===== config.mk =====
export PLATFORM = asap7
export DESIGN_NAME = height_smoother
export DESIGN_NICKNAME = d
export VERILOG_FILES = /design/src/rtl/pitch_game_pkg.sv /design/src/rtl/rate_limiter.sv /design/src/rtl/height_smoother.sv
export SDC_FILE = /design/constraint.sdc
export NUM_CORES = 1
export LEC_CHECK = 0
export ABC_AREA = 1
export BUFFER_PORTS_ARGS = -buffer_cell BUFx2_ASAP7_75t_R
export CAP_MARGIN = 15
export CELL_PAD_IN_SITES_DETAIL_PLACEMENT = 0
export CELL_PAD_IN_SITES_GLOBAL_PLACEMENT = 1
export CORE_MARGIN = 1
export CORE_UTILIZATION = 35
export CORNER = WC
export CTS_CLUSTER_SIZE = 25
export DETAILED_ROUTE_END_ITERATION = 10
export PLACE_DENSITY = 0.72
export SKIP_CTS_REPAIR_TIMING = 1
export SYNTH_ARGS = -nofsm -noshare
export SYNTH_HDL_FRONTEND = slang
export SYNTH_SLANG_ARGS = --single-unit

===== constraint.sdc =====
# times in ps, capacitances in fF
create_clock -name clk -period 1720 [get_ports clk]
set_input_delay 172 -clock clk [delete_from_list [all_inputs] [get_ports clk]]
set_output_delay 172 -clock clk [all_outputs]
set_load 0.5 [all_outputs]

===== src/rtl/pitch_game_pkg.sv =====
// Shared types and defaults for the pitch-game video path.
// Also used by the pitch-to-height stage.
package pitch_game_pkg;

   localparam int unsigned HeightW    = 10;
   localparam int unsigned YMinDef    = 16;
   localparam int unsigned YMaxDef    = 457;
   localparam int unsigned MaxStepDef = 4;

   typedef enum logic {
      StFill,
      StTrack
   } track_state_e;

   function automatic logic [HeightW-1:0] clamp_height(
      input logic [HeightW-1:0] h,
      input logic [HeightW-1:0] lo,
      input logic [HeightW-1:0] hi
   );
      logic [HeightW-1:0] r;
      r = h;
      if (h < lo) r = lo;
      else if (h > hi) r = hi;
      return r;
   endfunction

endpackage


===== src/rtl/rate_limiter.sv =====
// Moves a position toward a target by at most one step.
// The result is clamped to the legal range.
module rate_limiter
   import pitch_game_pkg::*;
#(
   parameter int unsigned Y_MIN = YMinDef,
   parameter int unsigned Y_MAX = YMaxDef
) (
   input  logic [HeightW-1:0] current_y,
   input  logic [HeightW-1:0] target_y,
   input  logic [HeightW-1:0] step,
   output logic [HeightW-1:0] next_y
);

   logic [HeightW-1:0] diff;
   logic [HeightW-1:0] moved;

   // Step never exceeds the distance, so the add cannot overshoot or wrap.
   always_comb begin
      diff  = '0;
      moved = current_y;
      if (current_y < target_y) begin
         diff  = target_y - current_y;
         moved = current_y + ((diff < step) ? diff : step);
      end else if (current_y > target_y) begin
         diff  = current_y - target_y;
         moved = current_y - ((diff < step) ? diff : step);
      end
      next_y = clamp_height(moved, HeightW'(Y_MIN), HeightW'(Y_MAX));
   end

endmodule


===== src/rtl/height_smoother.sv =====
// Averages the last DEPTH clamped height estimates and glides player_y
// toward that average at a bounded per-frame rate; drops tracking on silence.
module height_smoother
   import pitch_game_pkg::*;
#(
   parameter int unsigned DEPTH          = 4,
   parameter int unsigned MAX_STEP       = MaxStepDef,
   parameter int unsigned TIMEOUT_FRAMES = 30,
   parameter int unsigned Y_MIN          = YMinDef,
   parameter int unsigned Y_MAX          = YMaxDef
) (
   input  logic               clk,
   input  logic               reset,
   input  logic [HeightW-1:0] height_in,
   input  logic               height_valid,
   input  logic               frame_tick,
   output logic [HeightW-1:0] player_y,
   output logic [HeightW-1:0] target_y,
   output logic               tracking
);

   localparam int unsigned ShiftW = $clog2(DEPTH);
   localparam int unsigned SumW   = HeightW + ShiftW;
   localparam int unsigned PtrW   = (DEPTH > 1) ? $clog2(DEPTH) : 1;
   localparam int unsigned CntW   = $clog2(DEPTH + 1);
   localparam int unsigned SilW   = $clog2(TIMEOUT_FRAMES + 1);

   localparam logic [PtrW-1:0] PtrLast  = PtrW'(DEPTH - 1);
   localparam logic [CntW-1:0] FillFull = CntW'(DEPTH);
   localparam logic [SilW-1:0] SilMax   = SilW'(TIMEOUT_FRAMES);
   localparam logic [SilW-1:0] SilLast  = SilW'(TIMEOUT_FRAMES - 1);

   track_state_e       state_q, state_d;
   logic [HeightW-1:0] hist_q [DEPTH];
   logic [HeightW-1:0] hist_d [DEPTH];
   logic [SumW-1:0]    sum_q, sum_d;
   logic [PtrW-1:0]    ptr_q, ptr_d;
   logic [CntW-1:0]    fill_q, fill_d;
   logic [SilW-1:0]    silence_q, silence_d;
   logic [HeightW-1:0] target_q, target_d;
   logic [HeightW-1:0] player_q, player_d;

   logic [HeightW-1:0] clamped;
   logic [HeightW-1:0] stepped;
   logic [SumW-1:0]    avg;
   logic               timeout;

   rate_limiter #(
      .Y_MIN (Y_MIN),
      .Y_MAX (Y_MAX)
   ) u_rate_limiter (
      .current_y (player_q),
      .target_y  (target_q),
      .step      (HeightW'(MAX_STEP)),
      .next_y    (stepped)
   );

   assign clamped = clamp_height(height_in, HeightW'(Y_MIN), HeightW'(Y_MAX));

   // Fires on the tick that brings the silence count to TIMEOUT_FRAMES; the
   // count then sits saturated, so the clear happens once per silent spell.
   assign timeout = frame_tick && (silence_q == SilLast);

   always_comb begin
      state_d   = state_q;
      hist_d    = hist_q;
      sum_d     = sum_q;
      ptr_d     = ptr_q;
      fill_d    = fill_q;
      silence_d = silence_q;
      target_d  = target_q;
      player_d  = player_q;
      avg       = '0;

      if (height_valid) begin
         silence_d = '0;
      end else if (frame_tick && (silence_q != SilMax)) begin
         silence_d = silence_q + 1'b1;
      end

      // Frame step always works from the registered (old) target.
      if (frame_tick) begin
         player_d = stepped;
      end

      if (timeout) begin
         state_d  = StFill;
         hist_d   = '{default: '0};
         sum_d    = '0;
         ptr_d    = '0;
         fill_d   = '0;
         target_d = HeightW'(Y_MIN);
      end

      // Applied on top of any timeout clear so a coincident sample opens the new fill.
      if (height_valid) begin
         sum_d         = sum_d - SumW'(hist_d[ptr_d]) + SumW'(clamped);
         hist_d[ptr_d] = clamped;
         ptr_d         = (ptr_d == PtrLast) ? '0 : ptr_d + 1'b1;
         if (state_d == StFill) begin
            fill_d = fill_d + 1'b1;
            if (fill_d == FillFull) begin
               state_d = StTrack;
            end
         end
         if (state_d == StTrack) begin
            avg      = sum_d >> ShiftW;
            target_d = avg[HeightW-1:0];
         end
      end
   end

   always_ff @(posedge clk or negedge reset) begin
      if (!reset) begin
         state_q   <= StFill;
         for (int unsigned i = 0; i < DEPTH; i++) begin
            hist_q[i] <= '0;
         end
         sum_q     <= '0;
         ptr_q     <= '0;
         fill_q    <= '0;
         silence_q <= '0;
         target_q  <= HeightW'(Y_MIN);
         player_q  <= HeightW'(Y_MIN);
      end else begin
         state_q   <= state_d;
         hist_q    <= hist_d;
         sum_q     <= sum_d;
         ptr_q     <= ptr_d;
         fill_q    <= fill_d;
         silence_q <= silence_d;
         target_q  <= target_d;
         player_q  <= player_d;
      end
   end

   assign player_y = player_q;
   assign target_y = target_q;
   assign tracking = (state_q == StTrack);

endmodule


==> impl_metrics.py, run 1 <==
metrics = {
    "run_status": {
        "status": "finished, final reports clean",
    },
    "cts": {
        "clk_pin_slew_ps": 45,
        "cts_max_path_buffers": 2,
        "cts_root_buf": "BUFx4",
        "cts.sinks": 82,
        "cts_buffers": 9,
        "cts_tree": "done",
        "clock_latency_ps": 101,
        "htreeDepth": 3,
    },
    "detailed_routing": {
        "drt-total-wl_mm": 1.98,
        "vias_per_cell": 6.77,
        "drt_iter0_markers": 148,
        "drc": 0,
        "dr.pass1.iters": 3,
        "postRouteAntennaNets": 0,
        "via_count": 6656,
        "post_drt_wl_per_cell_um": 2.01,
    },
    "timing": {
        "period_needed_ps": 1343,
        "fin_ws_ps": 377,
        "grt_setup_unrepaired": "false",
        "slew_viol_final": 0,
        "whs_ps": 98.5,
        "setup_viol": 0,
        "skew_ps": 11.3,
        "relSlewSlack_pct": 33.7,
        "tightest_slew_ps": 212,
        "fin_crit_sh_pct": 78.1,
        "tns_ps": 0,
        "max_freq_ghz": 0.744,
        "finalHoldViolCount": 0,
    },
    "placement": {
        "place.gp.congestion": 0.550,
        "dpl_worst_slack_ps": 310,
        "portBuffers": 33,
        "place_hpwl_mm": 1.54,
    },
    "logic_synthesis": {
        "ys_ff_latch": 82,
        "syn_area_per_cell_um2": 0.127,
        "async_flop_share_pct": 100,
        "synth_top_cells_by_area": "DFFASRHQNx1 (32%), OAI21x1 (9.1%), NOR2x1 (7.7%)",
        "netlist_area_um2": 97.9,
        "synth_top_cell_by_area": "DFFASRHQNx1",
        "yosysWarnings": 1,
        "yosysMostFrequentCell": "INVx1",
        "yosysUniqueCellTypes": 37,
        "synth_top_cells_by_count": "INVx1 (92), NOR2x1 (86), DFFASRHQNx1 (82), OAI21x1 (76), OR3x1 (65)",
        "yosysSeqAreaShare_pct": 31.8,
        "yosysTopAreaCellShare_pct": 31.8,
        "netlist_instances": 773,
        "synth-main-ff-cell": "DFFASRHQNx1",
    },
    "global_route": {
        "grt_pass1_wl_mm": 3.21,
        "grt_max_degree": 62,
        "track_usage_pct": 7.14,
        "overflow": 0,
        "grt_pass1_vias": 6247,
    },
    "worst_setup_path": {
        "path_max_fanout": 16,
        "cp_slowest_cell": "DFFASRHQNx1",
        "worst-path-buf-inv": 6,
        "cp-start-kind": "flip-flop",
        "cp-end-kind": "flip-flop",
        "cp_slowest_stage_delay_ps": 111,
        "required_ps": 1790,
        "crit_family": "simple AND/OR/NAND/NOR gates",
        "cp.arrival_ps": 1413,
        "worstSetupPathType": "flip-flop to flip-flop",
    },
    "floorplan": {
        "die_w_um": 18.7,
        "pin_count": 35,
        "die-area_um2": 351,
        "die_h_um": 18.7,
        "initial_core_util_pct": 35.6,
        "fp-row-count": 61,
        "core-area_um2": 275,
    },
    "min_path": {
        "hp-class": "input pin to async pin",
    },
    "final_layout": {
        "drive_above_1_share_pct": 19.7,
        "nets": 885,
        "diodes": 0,
        "area_delta_synth_final_pct": 8.82,
        "fin_util_pct": 38.8,
        "fillCellCount": 1419,
    },
    "job": {
        "drv_cap": 0,
    },
}
## flip-flops by register name, summed over array words and instances, names as in the netlist
name	flops
hist_q	40
player_y	9
target_y	10
sum_q	12
silence_q	5
fill_q	3
tracking	1
ptr_q	2
## worst register-to-register path, stage by stage (launching register included)
cell,delay [ps]
DFFASRHQNx1,111
INVx1,41
AND3x1,63
AND2x2,92
NOR2x1,92
INVx1,89
OA211x2,58
NOR2x1,23
FAx1,85
INVx1,33
FAx1,41
FAx1,39
INVx1,30
FAx1,35
INVx1,30
FAx1,35
INVx1,35
AO21x1,38
OA211x2,55
AOI21x1,28
NOR2x1,24
OA22x2,44
FAx1,47
AO21x1,45
XOR2x2,42
NOR2x1,19
AO32x1,39
## metrics by stage
stage / std cells / instance area (um2)
finish: 983 / 107
global route: 983 / 107
CTS: 983 / 107
detailed placement: 967 / 104
global placement: 967 / 104
floorplan: 854 / 101
## path summary, 6_finish.rpt
path,start,end,slack [ps],cells after the start
min in group clk,hist_q[24]$_DFF_PN0_,hist_q[24]$_DFF_PN0_,99,2
max in group asynchronous,reset,target_y[4]$_DFF_PN1_,1403,2
hold reg to reg,hist_q[24]$_DFF_PN0_,hist_q[24]$_DFF_PN0_,99,2
hold / removal,reset,hist_q[0]$_DFF_PN0_,99,1
setup / recovery,silence_q[0]$_DFFE_PN0P_,target_y[9]$_DFF_PN0_,377,26
setup reg to reg,silence_q[0]$_DFFE_PN0P_,target_y[9]$_DFF_PN0_,377,26
## final cells by class
type / instances / area (um2) / share of cell area [%]
clock inverter: 7 / 1.63 / 1.53
timing repair buffer: 36 / 2.68 / 2.52
inverter: 110 / 5.15 / 4.83
tap: 122 / 3.56 / 3.34
sequential: 82 / 31.1 / 29.2
multi-input combinational: 534 / 57.9 / 54.3
clock buffer: 9 / 0.919 / 0.862
tie: 83 / 3.63 / 3.41
## layout by cell type, fill, tap and decap left out, drive strengths merged
cell type	Yosys	layout
AND2	22	22
AND3	19	19
AND4	4	4
AO21	36	36
AO221	1	1
AO32	12	12
AOI21	36	36
AOI211	3	3
AOI22	4	4
BUF	45	45
CKINVDC	0	4
DFFASRHQN	82	82
FA	15	15
INV	110	113
MAJ	3	3
NAND2	68	68
NAND3	7	7
NOR2	87	87
NOR3	4	4
OA21	11	11
OA211	14	14
OA22	1	1
OAI21	76	76
OR2	1	1
OR3	65	65
OR4	1	1
TIEHI	1	82
TIELO	1	1
XNOR2	9	9
XOR2	35	35
## layer usage
| layer | vias up | global-route usage [%] | wire [um] |
|---|---|---|---|
| M1 | 2565 | - | - |
| M2 | 3866 | 16.6 | 807 |
| M3 | 206 | 15.3 | 1050 |
| M4 | 19 | 1.78 | 101 |
| M5 | 0 | 0.951 | 19 |
| M6 | 0 | 0 | 0 |
| M7 | - | 0 | 0 |
## cell families (layout without fill, tap and decap cells)
kind of cell	count (synthesis)	after routing	synth area share (%)
fa+ha+maj	18	18	3.53
flops	82	82	31.8
simple gates	278	278	26.1
compound gates	194	194	22.2
xor+xnor	44	44	7.24
other cells	2	83	0.0894
buf+inv	155	162	9.04
Power of run 1 is left out: the tool's default activity adds up to more than one toggle a clock period on the data nets, which glitch-free logic cannot reach.
==> run 2, diff against run 1 <==
--- a/config.mk
+++ b/config.mk
@@ -15,7 +15,7 @@
 export CORNER = WC
 export CTS_CLUSTER_SIZE = 25
 export DETAILED_ROUTE_END_ITERATION = 10
-export PLACE_DENSITY = 0.72
+export PLACE_DENSITY = 0.74
 export SKIP_CTS_REPAIR_TIMING = 1
 export SYNTH_ARGS = -nofsm -noshare
 export SYNTH_HDL_FRONTEND = slang
==> constraint.sdc (replaced) <==
# times in ps, capacitances in fF
create_clock -name clk -period 1215 [get_ports clk]
set_input_delay 121.5 -clock clk [delete_from_list [all_inputs] [get_ports clk]]
set_output_delay 121.5 -clock clk [all_outputs]
set_load 0.5 [all_outputs]
==> run 2 against run 1 <==
  * Clock-buffer cell count grew 1
  * Design area shrank 0.18%
  * Via count rose by 0.26%
  * Sequential cell count unchanged
  * Maximum frequency is 17% higher
==> impl_metrics.py, run 2 (synthesized netlist as in run 1, its figures left out) <==
metrics = {
    "worst_setup_path": {
        "r2r-start": "silence_q[0]$_DFFE_PN0P_",
        "worstReg2RegEnd": "target_y[9]$_DFF_PN0_",
        "reg2reg_slack_ps": 63,
        "cp_slowest_cell": "DFFASRHQNx1",
        "ff2ff_path_depth": 26,
        "worst-path-buf-inv": 6,
        "crit_family": "adder cells",
        "cp-end-kind": "flip-flop",
        "required_ps": 1279,
        "crit_top_cell": "FAx1",
        "path_max_fanout": 23,
        "cp.arrival_ps": 1216,
        "worstSetupPathType": "flip-flop to flip-flop",
        "cp_slowest_stage_delay_ps": 111,
        "cp-start-kind": "flip-flop",
    },
    "detailed_routing": {
        "dr.pass1.iters": 3,
        "via_count": 6673,
        "wirelength_m2_um": 781,
        "wl_m4_um": 124,
        "m3_length_um": 996,
        "post_drt_wl_per_cell_um": 1.94,
        "postRouteAntennaNets": 0,
        "vias_per_cell": 6.71,
        "drt_iter0_markers": 134,
        "drc": 0,
        "drt-total-wl_mm": 1.93,
    },
    "job": {
        "drv_cap": 0,
    },
    "final_layout": {
        "largest_register": "hist_q",
        "nets": 898,
        "diodes": 0,
        "largest_reg_flops": 40,
        "drive_above_1_share_pct": 21.0,
        "area_delta_synth_final_pct": 8.62,
        "final_common_cell": "INVx1",
        "most-common-layout-cells": "INVx1 (91), NOR2x1 (86), DFFASRHQNx1 (82), TIEHIx1 (82), OAI21x1 (76)",
    },
    "timing": {
        "grt_setup_unrepaired": "false",
        "relSlewSlack_pct": 36.2,
        "slew_viol_final": 0,
        "finalHoldViolCount": 0,
        "tns_ps": 0,
        "fin_crit_sh_pct": 94.8,
        "skew_ps": 7.82,
        "tightest_slew_ps": 204,
        "setup_viol": 0,
        "period_needed_ps": 1152,
        "max_freq_ghz": 0.868,
    },
    "cts": {
        "htreeDepth": 3,
        "cts_tree": "done",
        "cts_root_buf": "BUFx4",
        "clock_latency_ps": 95,
        "clk_pin_slew_ps": 40,
        "cts_max_path_buffers": 2,
        "cts_buffers": 9,
        "cts.sinks": 82,
    },
    "floorplan": {
        "die_w_um": 18.7,
        "core-area_um2": 275,
        "die-area_um2": 351,
        "fp-row-count": 61,
        "initial_core_util_pct": 35.6,
        "pin_count": 35,
        "die_h_um": 18.7,
    },
    "global_route": {
        "grt_max_degree": 56,
        "grt_pass1_vias": 6233,
        "overflow": 0,
        "grt_pass1_wl_mm": 3.12,
        "track_usage_pct": 6.90,
    },
    "placement": {
        "place.gp.congestion": 0.558,
        "place_hpwl_mm": 1.52,
        "portBuffers": 33,
    },
    "run_status": {
        "status": "finished, final reports clean",
    },
    "min_path": {
        "hp-class": "input pin to async pin",
    },
}
[run 2: final cells by class]
| class | count | area [um2] |
|---|---|---|
| tie | 83 | 3.63 |
| inverter | 110 | 5.16 |
| clock buffer | 10 | 0.991 |
| clock inverter | 5 | 0.379 |
| sequential | 82 | 31.1 |
| multi-input combinational | 534 | 57.9 |
| fill | 1429 | 169 |
| timing repair buffer | 49 | 3.66 |
| tap | 122 | 3.56 |
[run 2: per-stage QoR]
step / instance area (um2) / setup WS, ps / hold WS [ps] / util, % / cells
after floorplan: 101 / 4.35 / 78.7 / - / 854
after global placement: 105 / 27.2 / 99.0 / 38.1 / 977
after detailed placement: 105 / 25.0 / 97.4 / 38.1 / 977
after CTS: 106 / 38.4 / 59.2 / 38.6 / 992
after global routing: 106 / 4.66 / 57.8 / 38.7 / 995
final: 106 / 62.8 / 59.0 / 38.7 / 995
[run 2: worst max path at each step]
stage               cells after the start               endpoint                startpoint
global route                           25  target_y[9]$_DFF_PN0_  silence_q[0]$_DFFE_PN0P_
floorplan                              29  target_y[9]$_DFF_PN0_  silence_q[0]$_DFFE_PN0P_
finish                                 26  target_y[9]$_DFF_PN0_  silence_q[0]$_DFFE_PN0P_
CTS                                    26  target_y[9]$_DFF_PN0_  silence_q[0]$_DFFE_PN0P_
global placement                       26  target_y[9]$_DFF_PN0_                frame_tick
detailed placement                     26  target_y[9]$_DFF_PN0_                frame_tick
[run 2: per-layer routing]
metal	share of wire, %	global-route usage, %
M2	41	16.4
M3	52	14.5
M4	6.4	1.46
M5	1.2	1.15
M6	0	0
M7	0	0
Power of run 2 is left out for the same reason.
==> run 3, diff against run 2 <==
--- a/config.mk
+++ b/config.mk
@@ -13,6 +13,7 @@
 export CORE_MARGIN = 1
 export CORE_UTILIZATION = 35
 export CORNER = WC
+export CTS_BUF_LIST = BUFx4_ASAP7_75t_R BUFx8_ASAP7_75t_R
 export CTS_CLUSTER_SIZE = 25
 export DETAILED_ROUTE_END_ITERATION = 10
 export PLACE_DENSITY = 0.74
==> run 3 against run 2 <==
  * Non-clock buffer count is the same
  * Via count shrank 0.10%
  * Clock skew shrank 0.39 ps
  * Sequential share of layout area is essentially flat
  * Core utilization is essentially flat
  * Worst hold slack gained 1.8 ps
  * Global-route usage is essentially flat
  * Final cell count is the same
  * Die area is the same
  * First-iteration DRC count shrank 2.2%
  * Largest cell class unchanged
==> impl_metrics.py, run 3 (synthesized netlist as in run 1, its figures left out) <==
metrics = {
    "run_status": {
        "status": "finished, final reports clean",
    },
    "final_layout": {
        "drive_above_1_share_pct": 21.0,
        "diodes": 0,
        "register_area_um2": 31.1,
        "area_delta_synth_final_pct": 8.65,
        "nets": 898,
        "fillCellCount": 1429,
        "largest_reg_flops": 40,
        "final_common_cell": "INVx1",
        "multi_input_area_um2": 57.9,
        "most-common-layout-cells": "INVx1 (91), NOR2x1 (86), DFFASRHQNx1 (82), TIEHIx1 (82), OAI21x1 (76)",
        "largest_register": "hist_q",
    },
    "floorplan": {
        "initial_core_util_pct": 35.6,
        "core-area_um2": 275,
        "pin_count": 35,
        "die-area_um2": 351,
        "fp-row-count": 61,
        "die_h_um": 18.7,
        "die_w_um": 18.7,
    },
    "detailed_routing": {
        "wl_m4_um": 127,
        "dr.pass1.iters": 3,
        "top_layer": "M5",
        "vias_per_cell": 6.70,
        "m3_length_um": 994,
        "drt_iter0_markers": 131,
        "drc": 0,
        "wirelength_m2_um": 779,
        "drt-total-wl_mm": 1.93,
        "via_count": 6666,
        "post_drt_wl_per_cell_um": 1.93,
        "postRouteAntennaNets": 0,
    },
    "timing": {
        "slew_viol_final": 0,
        "tns_ps": 0,
        "skew_ps": 7.43,
        "max_freq_ghz": 0.867,
        "grt_setup_unrepaired": "false",
        "setup_viol": 0,
        "fin_crit_sh_pct": 94.9,
        "finalHoldViolCount": 0,
        "relSlewSlack_pct": 36.5,
        "tightest_slew_ps": 203,
        "period_needed_ps": 1153,
    },
    "global_route": {
        "grt_pass1_wl_mm": 3.12,
        "grt_pass1_vias": 6233,
        "grt_max_degree": 56,
        "overflow": 0,
        "track_usage_pct": 6.89,
    },
    "placement": {
        "portBuffers": 33,
        "place.gp.congestion": 0.558,
        "place_hpwl_mm": 1.52,
    },
    "min_path": {
        "hp-class": "input pin to async pin",
    },
    "worst_setup_path": {
        "cp_slowest_stage_delay_ps": 111,
        "required_ps": 1279,
        "cp-start-kind": "flip-flop",
        "crit_top_cell": "FAx1",
        "cp-end-kind": "flip-flop",
        "cp.arrival_ps": 1217,
        "worstSetupPathType": "flip-flop to flip-flop",
        "path_max_fanout": 23,
        "cp_slowest_cell": "DFFASRHQNx1",
    },
    "cts": {
        "cts_max_path_buffers": 2,
        "clock_latency_ps": 95,
        "htreeDepth": 3,
        "cts_tree": "done",
        "cts_root_buf": "BUFx4",
        "cts_buffers": 9,
        "clk_pin_slew_ps": 39,
        "cts.sinks": 82,
    },
    "job": {
        "drv_cap": 0,
    },
}
-- run 3: changes by cell type in the layout (fill, tap and decap cells not counted) --
cell,before,now
BUFx4,10,11
BUFx2,47,46
-- run 3: layout make-up --
cell class | instances | area share (%)
Sequential cell | 82 | 29.2
Timing Repair Buffer | 49 | 3.44
Clock buffer | 10 | 0.960
Clock inverter | 5 | 0.356
Tap cell | 122 | 3.35
Inverter | 110 | 4.85
Tie cell | 83 | 3.41
Multi-Input combinational cell | 534 | 54.4
-- run 3: stage by stage --
step / cells / instance area (um2) / setup slack, ps / hold slack [ps] / utilization (%)
3_5_place_dp: 977 / 105 / 25.0 / 97.4 / 38.1
4_1_cts: 992 / 106 / 38.4 / 59.2 / 38.6
3_3_place_gp: 977 / 105 / 27.2 / 99.0 / 38.1
5_1_grt: 995 / 106 / 4.66 / 57.8 / 38.7
2_1_floorplan: 854 / 101 / 4.35 / 78.7 / -
6_report: 995 / 106 / 62.1 / 60.8 / 38.7
-- run 3: layer usage --
layer,global-route usage [%],vias up
M1,-,2591
M2,16.4,3774
M3,14.5,281
M4,1.46,20
M5,1.15,0
M6,0,0
M7,0,-
-- run 3: critical path, delay by kind of cell, from the launching register on --
kind,cells,cell delay (ps)
adder cells (fa/ha/maj),6,280
AO/OA/AOI/OAI,6,249
AND/OR/NAND/NOR,7,225
buffers and inverters,6,210
flip-flops,1,111
XOR/XNOR,1,42
-- run 3: final timing paths --
kind	from	end	slack (ps)	cells past startpoint
worst min register to register	hist_q[29]$_DFF_PN0_	hist_q[29]$_DFF_PN0_	98	2
worst min-delay path	reset	hist_q[10]$_DFF_PN0_	61	1
max in group asynchronous	reset	target_y[4]$_DFF_PN1_	914	2
min in group clk	frame_tick	player_y[4]$_DFFE_PN1P_	63	3
worst max register to register	silence_q[0]$_DFFE_PN0P_	target_y[9]$_DFF_PN0_	62	26
worst max-delay path	silence_q[0]$_DFFE_PN0P_	target_y[9]$_DFF_PN0_	62	26
Power of run 3 is left out for the same reason.
